## src/rtl/alu_muldiv_seq.sv

```systemverilog
// Iterative multiply/divide unit: shift-add MULT/MULTU and restoring DIV/DIVU into HI/LO,
// one bit per cycle, with start/busy/done handshake, MTHI/MTLO writes and flush cancel.
module alu_muldiv_seq #(
    parameter int WIDTH = 32,
    parameter int CNT_W = 6
) (
    input  logic             clk,
    input  logic             rst_n,
    input  logic [WIDTH-1:0] src_a,
    input  logic [WIDTH-1:0] src_b,
    input  logic [1:0]       sig_md_op,
    input  logic             sig_md_start,
    input  logic             sig_md_cancel,
    input  logic             sig_hi_we,
    input  logic             sig_lo_we,
    input  logic [WIDTH-1:0] wr_data,
    output logic [WIDTH-1:0] hi,
    output logic [WIDTH-1:0] lo,
    output logic             busy,
    output logic             done
);

    localparam logic [1:0] ST_IDLE = 2'd0;
    localparam logic [1:0] ST_RUN  = 2'd1;
    localparam logic [1:0] ST_FIX  = 2'd2;

    logic [1:0]         state;
    logic [CNT_W-1:0]   cnt;
    logic [1:0]         op;
    logic               sign_a;
    logic               sign_b;
    logic [2*WIDTH-1:0] acc;
    logic [WIDTH-1:0]   rem;
    logic [WIDTH-1:0]   opd_b;

    logic               start_signed;
    logic [WIDTH:0]     mul_sum;
    logic [WIDTH:0]     div_shift;
    logic [WIDTH:0]     div_diff;
    logic [2*WIDTH-1:0] prod_fix;
    logic [WIDTH-1:0]   quo_fix;
    logic [WIDTH-1:0]   rem_fix;

    assign start_signed = ~sig_md_op[0];
    assign busy         = (state != ST_IDLE);

    always_comb begin
        mul_sum   = {1'b0, acc[2*WIDTH-1:WIDTH]} + (acc[0] ? {1'b0, opd_b} : '0);
        div_shift = {rem, acc[WIDTH-1]};
        // Modulo WIDTH+1 bits, bit WIDTH is set exactly when the trial subtraction underflows.
        div_diff  = div_shift - {1'b0, opd_b};
        prod_fix  = (sign_a ^ sign_b) ? -acc : acc;
        quo_fix   = (sign_a ^ sign_b) ? -acc[WIDTH-1:0] : acc[WIDTH-1:0];
        rem_fix   = sign_a ? -rem : rem;
        if (opd_b == '0) begin
            quo_fix = '1;
        end
    end

    always_ff @(posedge clk or negedge rst_n) begin
        if (!rst_n) begin
            state  <= ST_IDLE;
            cnt    <= '0;
            op     <= '0;
            sign_a <= 1'b0;
            sign_b <= 1'b0;
            acc    <= '0;
            rem    <= '0;
            opd_b  <= '0;
            hi     <= '0;
            lo     <= '0;
            done   <= 1'b0;
        end else begin
            done <= 1'b0;
            case (state)
                ST_IDLE: begin
                    if (sig_hi_we) hi <= wr_data;
                    if (sig_lo_we) lo <= wr_data;
                    if (sig_md_start && !sig_md_cancel) begin
                        state  <= ST_RUN;
                        cnt    <= '0;
                        op     <= sig_md_op;
                        sign_a <= start_signed & src_a[WIDTH-1];
                        sign_b <= start_signed & src_b[WIDTH-1];
                        acc    <= {{WIDTH{1'b0}},
                                   (start_signed & src_a[WIDTH-1]) ? -src_a : src_a};
                        opd_b  <= (start_signed & src_b[WIDTH-1]) ? -src_b : src_b;
                        rem    <= '0;
                    end
                end
                ST_RUN: begin
                    if (sig_md_cancel) begin
                        state <= ST_IDLE;
                    end else begin
                        if (op[1]) begin
                            rem <= div_diff[WIDTH] ? div_shift[WIDTH-1:0] : div_diff[WIDTH-1:0];
                            acc <= {acc[2*WIDTH-1:WIDTH], acc[WIDTH-2:0], ~div_diff[WIDTH]};
                        end else begin
                            acc <= {mul_sum, acc[WIDTH-1:1]};
                        end
                        cnt <= cnt + 1'b1;
                        if (cnt == CNT_W'(WIDTH - 1)) state <= ST_FIX;
                    end
                end
                ST_FIX: begin
                    state <= ST_IDLE;
                    if (!sig_md_cancel) begin
                        done <= 1'b1;
                        if (op[1]) begin
                            hi <= rem_fix;
                            lo <= quo_fix;
                        end else begin
                            hi <= prod_fix[2*WIDTH-1:WIDTH];
                            lo <= prod_fix[WIDTH-1:0];
                        end
                    end
                end
                default: state <= ST_IDLE;
            endcase
        end
    end

endmodule
```

## config.mk

```make
export PLATFORM = ihp-sg13g2
export DESIGN_NAME = alu_muldiv_seq
export DESIGN_NICKNAME = d
export VERILOG_FILES = /design/src/rtl/alu_muldiv_seq.sv
export SDC_FILE = /design/constraint.sdc
export NUM_CORES = 1
export LEC_CHECK = 0
export BUFFER_PORTS_ARGS = -buffer_cell sg13g2_buf_2
export CORE_ASPECT_RATIO = 0.5
export CORE_MARGIN = 20
export CORE_UTILIZATION = 63
export CTS_BUF_LIST = sg13g2_buf_4 sg13g2_buf_8
export CTS_CLUSTER_DIAMETER = 80
export DETAILED_ROUTE_END_ITERATION = 8
export PLACE_DENSITY = 0.85
export SYNTH_ARGS = -nofsm -noshare
export SYNTH_HDL_FRONTEND = slang
export SYNTH_SLANG_ARGS = --single-unit
```

## constraint.sdc

```tcl
create_clock -name clk -period 3.8 [get_ports clk]
set_input_delay 0.19 -clock clk [delete_from_list [all_inputs] [get_ports clk]]
set_output_delay 0.19 -clock clk [all_outputs]
set_load 0.02 [all_outputs]
```

Word level (Yosys, flattened, before mapping)
Cells that the tools add are included.
{"block": "totals", "elab_cells": 83, "out_inout_bits": 66, "input_bits": 104, "ff_bits": 205}
{"block": "classes", "bitwise": 5, "eq_ne": 11, "reduce_logical": 14, "n_mux": 33, "addsub": 8}
{"operator": "32-bit two-way mux", "count": 16}
{"operator": "64-bit two-way mux", "count": 4}
{"operator": "32-bit one-hot mux with 2 select lines", "count": 3}
{"operator": "32-bit negator", "count": 4}
{"operator": "64-bit one-hot mux with 2 select lines", "count": 1}
{"operator": "64-bit negator", "count": 1}
{"operator": "32-bit by 32-bit adder with 33-bit output", "count": 1}
{"operator": "33-bit by 32-bit subtractor with 33-bit output", "count": 1}
{"operator": "32-bit logical NOT", "count": 1}
{"operator": "2-bit inequality test, second input constant", "count": 7}
{"operator": "6-bit two-way mux", "count": 2}
{"operator": "6-bit one-hot mux with 2 select lines", "count": 1}
{"operator": "3-bit AND reduction", "count": 3}
{"operator": "4-bit AND reduction", "count": 2}
{"operator": "6-bit by 1-bit adder with 6-bit output, second input constant", "count": 1}
{"operator": "6-bit by 5-bit == test with 1-bit output, second input constant", "count": 1}
{"operator": "2-bit two-way mux", "count": 3}
{"operator": "2-bit nonzero test", "count": 3}
{"operator": "2-bit one-hot mux with 2 select lines", "count": 1}
{"operator": "2-bit AND reduction", "count": 2}
{"operator": "3-bit inequality test, second input constant", "count": 1}
{"operator": "1-bit AND", "count": 2}
{"operator": "2-bit by 1-bit == test with 1-bit output, second input constant", "count": 1}
{"operator": "2-bit == test, second input constant", "count": 1}
{"operator": "6 further kinds", "count": 8}

Depth between registers and ports, before layout
Gate-level depths: netlist (run 1).
{"block": "logic_depth", "word_depth": 6, "mapped_depth": 23, "depth_no_buf": 16}

Worst setup path before layout (run 1)
No wires, ideal clock.
{"block": "synth_timing", "path_kind": "register to register", "startpoint": "register acc[0]", "endpoint": "register hi[28]", "n_path_buf": 6, "arrival_ns": 2.884, "stages_incl_launch_ff": 23, "setup_time_ns": 0.128, "path_slack_ns": 0.788, "period_less_slack_ns": 3.012, "t_required_ns": 3.672, "path_cell_list": "dfrbpq_1 -> buf_8 -> or4_1 -> buf_4 -> nor4_2 -> and4_1 -> buf_4 -> and4_1 -> buf_4 -> nand4_1 -> nor4_2 -> nand3_1 -> buf_4 -> nor3_2 -> nand3_1 -> nand2b_2 -> nor4_2 -> nand3_1 -> buf_4 -> nor2_2 -> a21oi_1 -> xnor2_1 -> o21ai_1"}
{"block": "synth_via", "elab_chain_cells": 5}
{"item": "start, declared", "line_no": "32", "source": "logic [2*WIDTH-1:0] acc;"}
{"item": "start signal, assigned", "line_no": "85", "source": "acc <= {{WIDTH{1'b0}},"}
{"item": "start signal, assigned", "line_no": "97", "source": "acc <= {acc[2*WIDTH-1:WIDTH], acc[WIDTH-2:0], ~div_diff[WIDTH]};"}
{"item": "start signal, assigned", "line_no": "99", "source": "acc <= {mul_sum, acc[WIDTH-1:1]};"}
{"item": "64-bit negator", "line_no": "52", "source": "prod_fix = (sign_a ^ sign_b) ? -acc : acc;"}
{"item": "64-bit two-way mux", "line_no": "52"}
{"item": "32-bit two-way mux", "line_no": "109", "source": "if (op[1]) begin"}
{"item": "32-bit two-way mux", "line_no": "107", "source": "if (!sig_md_cancel) begin"}
{"item": "32-bit one-hot mux with 2 select lines", "line_no": "75", "source": "case (state)"}
{"item": "end signal, assigned", "line_no": "77", "source": "if (sig_hi_we) hi <= wr_data;"}
{"item": "end signal, assigned", "line_no": "110", "source": "hi <= rem_fix;"}
{"item": "end signal, assigned", "line_no": "113", "source": "hi <= prod_fix[2*WIDTH-1:WIDTH];"}
{"item": "end, declared", "line_no": "17", "source": "output logic [WIDTH-1:0] hi,"}
No other way between the ends. The select of a mux whose other input is x is not followed.
A chain may end at the register's enable or synchronous reset.

Final worst setup path (run 1)
{"block": "layout_timing", "startpoint": "register acc[0]", "endpoint": "register acc[62]"}
{"block": "layout_via", "elab_chain_cells": 5}
{"item": "32-bit two-way mux", "line_no": "48", "source": "mul_sum = {1'b0, acc[2*WIDTH-1:WIDTH]} + (acc[0] ? {1'b0, opd_b} : '0);"}
{"item": "32-bit by 32-bit adder with 33-bit output", "line_no": "48"}
{"item": "64-bit two-way mux", "line_no": "95", "source": "if (op[1]) begin"}
{"item": "64-bit two-way mux", "line_no": "92", "source": "if (sig_md_cancel) begin"}
{"item": "64-bit one-hot mux with 2 select lines", "line_no": "75"}
No other way between the ends. The select of a mux whose other input is x is not followed.

==> results of run 1 <==
-- metrics by stage --
step	hold slack, ns	util	setup WS (ns)	cell area (sq um)
3_3_place_gp	0.2718	0.6707	0.6157	33030
2_1_floorplan	0.2624	-	0.7876	31840
4_1_cts	0.08237	0.6868	0.4191	33820
5_1_grt	0.07157	0.6868	0.07400	33820
3_5_place_dp	0.2765	0.6707	0.4323	33030
6_report	0.1082	0.6868	0.3147	33820
-- cell usage after synthesis, types with 7 or more instances --
cell type,instances,area share
buf_1,313,0.071
o21ai_1,285,0.081
nand2_1,281,0.064
dfrbpq_1,204,0.31
xnor2_1,158,0.072
a21oi_1,154,0.044
nor2_1,152,0.035
inv_1,130,0.022
nor4_1,93,0.032
xor2_1,84,0.038
nand4_1,80,0.027
a22oi_1,73,0.025
nor3_1,66,0.019
nand2b_1,59,0.017
and2_1,57,0.016
nand3_1,57,0.016
a221oi_1,51,0.023
a21o_1,50,0.020
mux2_1,33,0.019
nor2b_1,25,0.0071
or2_1,18,0.0051
and3_1,16,0.0064
buf_2,12,0.0034
or3_1,10,0.0040
buf_4,8,0.0036
and4_1,7,0.0032
or4_1,7,0.0032
-- sequential cells by signal, summed over array words and instances, names as in the netlist --
register  cells
rem          32
sign_b        1
op            1
acc          64
cnt           6
hi           32
lo           32
sign_a        1
opd_b        32
state         2
done          1
-- cells in the final DEF, fill, tap and decap left out, drive strengths merged, types with 7 or more instances in the layout --
cell      n
a221oi   51
and2     57
nor4     97
xnor2   158
mux2     33
and3     16
dfrbpq  204
or2      18
nand2b   60
o21ai   285
nand2   281
nor3     69
a21oi   155
nand4    80
or4       7
nand3    57
inv     131
a22oi    73
a21o     50
nor2    153
nor2b    25
and4      7
xor2     84
or3      10
buf     500
-- worst max-delay path, cell delays in order, from the launching register on --
cell,delay (ns)
dfrbpq_1,0.20
buf_1,0.14
buf_1,0.17
buf_1,0.20
buf_1,0.19
nand2_1,0.10
xnor2_1,0.18
nor4_1,0.09
o21ai_1,0.17
nand3_1,0.11
a21oi_1,0.16
nor4_1,0.10
nor4_1,0.33
o21ai_1,0.22
o21ai_1,0.13
nand4_1,0.24
a21oi_1,0.17
a22oi_1,0.11
nor3_1,0.16
xnor2_1,0.10
o21ai_1,0.09
-- metal layers --
metal	part of all wire	GRT usage
Metal5	0.0017	0
Metal4	0.078	0.005577
Metal3	0.47	0.2359
Metal2	0.45	0.3234
-- area by class of cell --
type | count | area [sq um]
inverters | 130 | 707.6
clock inverters | 1 | 10.89
fillers | 2477 | 15430
clock buffers | 33 | 778.4
repair buffers | 467 | 3709
flip-flops and latches | 204 | 9994
multi-input cells | 1831 | 18620
-- cell families (layout without fill, tap and decap cells) --
group	Yosys count	count (layout)	share of synthesized area
simple gates	942	942	0.2620
flops	204	204	0.3139
xor+xnor	242	242	0.1103
mux	33	33	0.01881
buf+inv	464	631	0.1014
compound gates	614	614	0.1936
-- power groups by stage --
stage | sequential, uW | clock (uW) | combinational, uW
after floorplan | 3510 | 0 | 1590
after global placement | 3680 | 0 | 1970
after detailed placement | 3700 | 0 | 2010
after CTS | 3670 | 1210 | 2030
after global routing | 3710 | 1290 | 2250
final | 3680 | 1220 | 2080
-- worst paths after layout --
check / start / end / depth (start not counted)
setup / recovery: acc[0]$_DFFE_PN0P_ / acc[62]$_DFFE_PN0P_ / 20
hold / removal: sig_md_op[1] / op[1]$_DFFE_PN0P_ / 2
setup reg to reg: acc[0]$_DFFE_PN0P_ / acc[62]$_DFFE_PN0P_ / 20
hold reg to reg: acc[15]$_DFFE_PN0P_ / acc[15]$_DFFE_PN0P_ / 2
max in group asynchronous: rst_n / acc[8]$_DFFE_PN0P_ / 5
min in group asynchronous: rst_n / hi[23]$_DFFE_PN0P_ / 2
==> flow_metrics.env, run 1 <==
export IMPL_dpl_hpwl_mm=63.11
export IMPL_fin_setup_tns_ns=0
export IMPL_wl_metal4_mm=6.111
export IMPL_clkTransAtPathRegs_ns=0.03
export IMPL_synth_seq_area_share=0.3139
export IMPL_wl_metal3_mm=36.72
export IMPL_total_power_uw=6972
export IMPL_yosys_warnings=1
export IMPL_drtIter0Drc=1444
export IMPL_synth_flop_cell="dfrbpq_1"
export IMPL_cts_hold_buffers=0
export IMPL_power_switching_uw=2171
export IMPL_pin_count=170
export IMPL_slew_violations=0
export IMPL_syn_nets=2603
export IMPL_setup_viol=0
export IMPL_antenna_left=0
export IMPL_min_period_ns=3.485
export IMPL_dr_pass1_iters=5
export IMPL_worstMarginPinSlew_ns=0.6569
export IMPL_fp_dieW_um=357.9
export IMPL_drc_errors=0
export IMPL_die_h_um=199.0
export IMPL_worst_ep_required_time_ns=3.94
export IMPL_placedCellCount=2632
export IMPL_leakage_uw=1.139
export IMPL_globalRouteOverflowTotal=0
export IMPL_ir_worst_vdd_mv=4.085
export IMPL_cp_end_kind="flip-flop"
export IMPL_finClkSkew_ns=0.02707
export IMPL_cp_start_kind="flip-flop"
export IMPL_vias=18510
export IMPL_routed_wl_mm=78.18
export IMPL_intPower_uw=4800
export IMPL_cts_repair_resized=0
export IMPL_numClockSinks=204
export IMPL_swShare=0.3114
export IMPL_clockPowerShare=0.175
export IMPL_wl_metal2_mm=35.22
export IMPL_cts_root_buf="buf_8"
export IMPL_powerDensity_mw_per_mm2=206.2
export IMPL_viasPerCell=6.944
export IMPL_grt_pass1_vias=17430
export IMPL_p_seq_frac=0.527
export IMPL_pwr_share_comb=0.298
export IMPL_slew_limit_headroom=0.7380
export IMPL_htree_levels=2
export IMPL_grt_pass1_wl_mm=118.6
export IMPL_n_tap_cell=0
export IMPL_finalHoldViolCount=0
export IMPL_grt_max_degree=9
export IMPL_final_cells=2666
export IMPL_fin_nets=2769
export IMPL_cts_buffer_depth=3
export IMPL_cp_max_fo=8
export IMPL_maxCapViolations=0
export IMPL_gp_congestion=0.5733
export IMPL_post_cts_setup_buffer_count=0
export IMPL_status="finished, final reports clean"
export IMPL_synth_seq_cells=204
export IMPL_synth_cell_area_sq_mm=0.03184
export IMPL_synth_cell_type_count=34
export IMPL_critical_path_arrival_ns=3.62
export IMPL_wl_per_cell_um=29.33
export IMPL_rrSetupSlack_ns=0.31
export IMPL_antenna_found_initial=0
export IMPL_num_rows=41
export IMPL_area_growth_pct=6.211
export IMPL_min_period_over_period=0.9172
export IMPL_drv_fanout=0
export IMPL_fmax_mhz=286.9
export IMPL_coreArea_sq_mm=0.04925
export IMPL_gr_usage_all_layers=0.1388
export IMPL_cts_tree="done"
export IMPL_port_buffers=169
export IMPL_insertion_delay_ns=0.30
export IMPL_dieArea_sq_mm=0.07122
export IMPL_syn_area_per_cell_sq_um=12.74
export IMPL_start_util=0.6466
export IMPL_rsz0062_at_grt="no"
export IMPL_crit_type="flip-flop to flip-flop"
export IMPL_synthCells=2499
export IMPL_final_layout_size_suffix_gt1_frac=0.08252
export IMPL_diodes=0
export IMPL_hold_class="input port to flip-flop"
export IMPL_cts_buffers_inserted=31
No activity file was read; power rests on OpenSTA's default activity.
==> run 2: changes to the inputs <==
--- a/config.mk
+++ b/config.mk
@@ -8,11 +8,11 @@
 export BUFFER_PORTS_ARGS = -buffer_cell sg13g2_buf_2
 export CORE_ASPECT_RATIO = 0.5
 export CORE_MARGIN = 20
-export CORE_UTILIZATION = 63
+export CORE_UTILIZATION = 50
 export CTS_BUF_LIST = sg13g2_buf_4 sg13g2_buf_8
 export CTS_CLUSTER_DIAMETER = 80
 export DETAILED_ROUTE_END_ITERATION = 8
-export PLACE_DENSITY = 0.85
+export PLACE_DENSITY = 0.69
 export SYNTH_ARGS = -nofsm -noshare
 export SYNTH_HDL_FRONTEND = slang
 export SYNTH_SLANG_ARGS = --single-unit
==> run 2 against run 1 <==
  * Worst setup slack lost 0.074 ns
  * First-iteration DRC count shrank 12%
  * Highest routed layer unchanged
  * Hold slack improved by 0.010 ns
  * Critical path depth down 4
  * Largest power group unchanged
  * Critical path type unchanged
==> flow_metrics.env, run 2 (synthesis gave the netlist of run 1 again) <==
export IMPL_utilization=0.5461
export IMPL_fillers=3662
export IMPL_cts_buffer_depth=3
export IMPL_rsz0062_at_grt="no"
export IMPL_vias=17820
export IMPL_worstMarginPinSlew_ns=0.5314
export IMPL_num_rows=46
export IMPL_grt_pass1_wl_mm=117.5
export IMPL_critical_path_arrival_ns=3.71
export IMPL_antenna_found_initial=0
export IMPL_rrSetupSlack_ns=0.24
export IMPL_globalRouteOverflowTotal=0
export IMPL_fp_dieW_um=396.9
export IMPL_layout_setup_ws_ns=0.2411
export IMPL_dieArea_sq_mm=0.08670
export IMPL_cts_tree="done"
export IMPL_multi_input_area_sq_mm=0.01862
export IMPL_coreArea_sq_mm=0.06201
export IMPL_gp_congestion=0.5379
export IMPL_dr_pass1_iters=5
export IMPL_seqCellArea_sq_mm=0.009994
export IMPL_min_period_ns=3.559
export IMPL_final_layout_size_suffix_gt1_frac=0.08124
export IMPL_wl_per_cell_um=28.95
export IMPL_setup_viol=0
export IMPL_routed_wl_mm=77.32
export IMPL_antenna_left=0
export IMPL_grt_max_degree=9
export IMPL_crit_type="flip-flop to flip-flop"
export IMPL_area_growth_pct=6.342
export IMPL_clkTransAtPathRegs_ns=0.04
export IMPL_status="finished, final reports clean"
export IMPL_maxCapViolations=0
export IMPL_dpl_hpwl_mm=63.33
export IMPL_cts_root_buf="buf_8"
export IMPL_dp_slack_ns=0.3676
export IMPL_grt_pass1_vias=17500
export IMPL_cp_max_fo=6
export IMPL_largest_reg_flops=64
export IMPL_cts_buffers_inserted=31
export IMPL_htree_levels=2
export IMPL_drc_errors=0
export IMPL_powerDensity_mw_per_mm2=206.1
export IMPL_finClkSkew_ns=0.01778
export IMPL_fmax_mhz=281.0
export IMPL_port_buffers=169
export IMPL_top_register="acc"
export IMPL_drv_fanout=0
export IMPL_slew_violations=0
export IMPL_post_cts_setup_buffer_count=0
export IMPL_numClockSinks=204
export IMPL_cts_hold_buffers=0
export IMPL_gr_usage_all_layers=0.1117
export IMPL_n_tap_cell=0
export IMPL_slew_limit_headroom=0.7881
export IMPL_insertion_delay_ns=0.29
export IMPL_fin_nets=2773
export IMPL_ir_worst_vdd_mv=5.528
export IMPL_whs_ns=0.1182
export IMPL_viasPerCell=6.672
export IMPL_hold_class="input port to flip-flop"
export IMPL_fin_setup_tns_ns=0
export IMPL_cp_end_kind="flip-flop"
export IMPL_worst_ep_required_time_ns=3.95
export IMPL_start_util=0.5135
export IMPL_diodes=0
export IMPL_min_period_over_period=0.9365
export IMPL_final_cell_mix="buf_1 (298), o21ai_1 (285), nand2_1 (281)"
export IMPL_layout_commonest_cell="buf_1"
export IMPL_finalHoldViolCount=0
export IMPL_cts_repair_resized=0
export IMPL_leakage_uw=1.892
export IMPL_total_power_uw=6978
export IMPL_drtIter0Drc=1275
export IMPL_die_h_um=218.4
export IMPL_cp_start_kind="flip-flop"
export IMPL_pin_count=170
-- run 2: cell count changes in the layout (fill, tap and decap cells not counted) --
cell / change
buf_8: +1
buf_1: +7
inv_1: +1
buf_2: -3
inv_4: -1
-- run 2: worst max-delay path: stages, from the launching register on --
cell and delay [ns]:
dfrbpq_1 0.22, or4_1 0.27, nor4_2 0.22, and4_1 0.25, and4_1 0.22, nand4_1 0.21, nor4_2 0.18, nand3_1 0.22
nor3_2 0.25, nand3_1 0.18, nand2b_2 0.17, nor4_2 0.26, nand3_1 0.32, nor2_2 0.17, a21oi_1 0.11, xnor2_1 0.11
o21ai_1 0.08
-- run 2: metal layers --
metal	up-vias	part of all wire	GRT usage	wire length, um
Metal2	8236	0.49	0.2583	37600
Metal4	16	0.049	0.005249	3759
Metal3	564	0.46	0.1905	35810
Metal1	9006	-	-	-
Metal5	-	0.0020	0	157
-- run 2: stage by stage --
step / instances / cell area [sq um]
6_report: 2671 / 33860
5_1_grt: 2671 / 33860
4_1_cts: 2671 / 33860
3_5_place_dp: 2636 / 33050
3_3_place_gp: 2636 / 33050
2_1_floorplan: 2499 / 31840
-- run 2: power breakdown --
group          switching, uW  total (uW)  internal (uW)
Clock                    585        1250            660
Sequential               302        3670           3360
Combinational           1270        2070            797
Total                   2160        6980           4820
-- run 2: worst paths after layout --
check                               startpoint             endpoint  cells past startpoint
hold reg to reg            acc[15]$_DFFE_PN0P_  acc[15]$_DFFE_PN0P_                      2
setup / recovery            acc[3]$_DFFE_PN0P_   hi[28]$_DFFE_PN0P_                     16
setup reg to reg            acc[3]$_DFFE_PN0P_   hi[28]$_DFFE_PN0P_                     16
max in group asynchronous                rst_n  acc[11]$_DFFE_PN0P_                      5
min in group asynchronous                rst_n   hi[21]$_DFFE_PN0P_                      2
hold / removal                      wr_data[1]    hi[1]$_DFFE_PN0P_                      3
-- run 2: final cells by class --
| class | count | area share |
|---|---|---|
| Clock inverter | 1 | 0.0001607 |
| Inverter | 130 | 0.02090 |
| Timing Repair Buffer | 471 | 0.1102 |
| Sequential cell | 204 | 0.2951 |
| Clock buffer | 34 | 0.02368 |
| Multi-Input combinational cell | 1831 | 0.5499 |
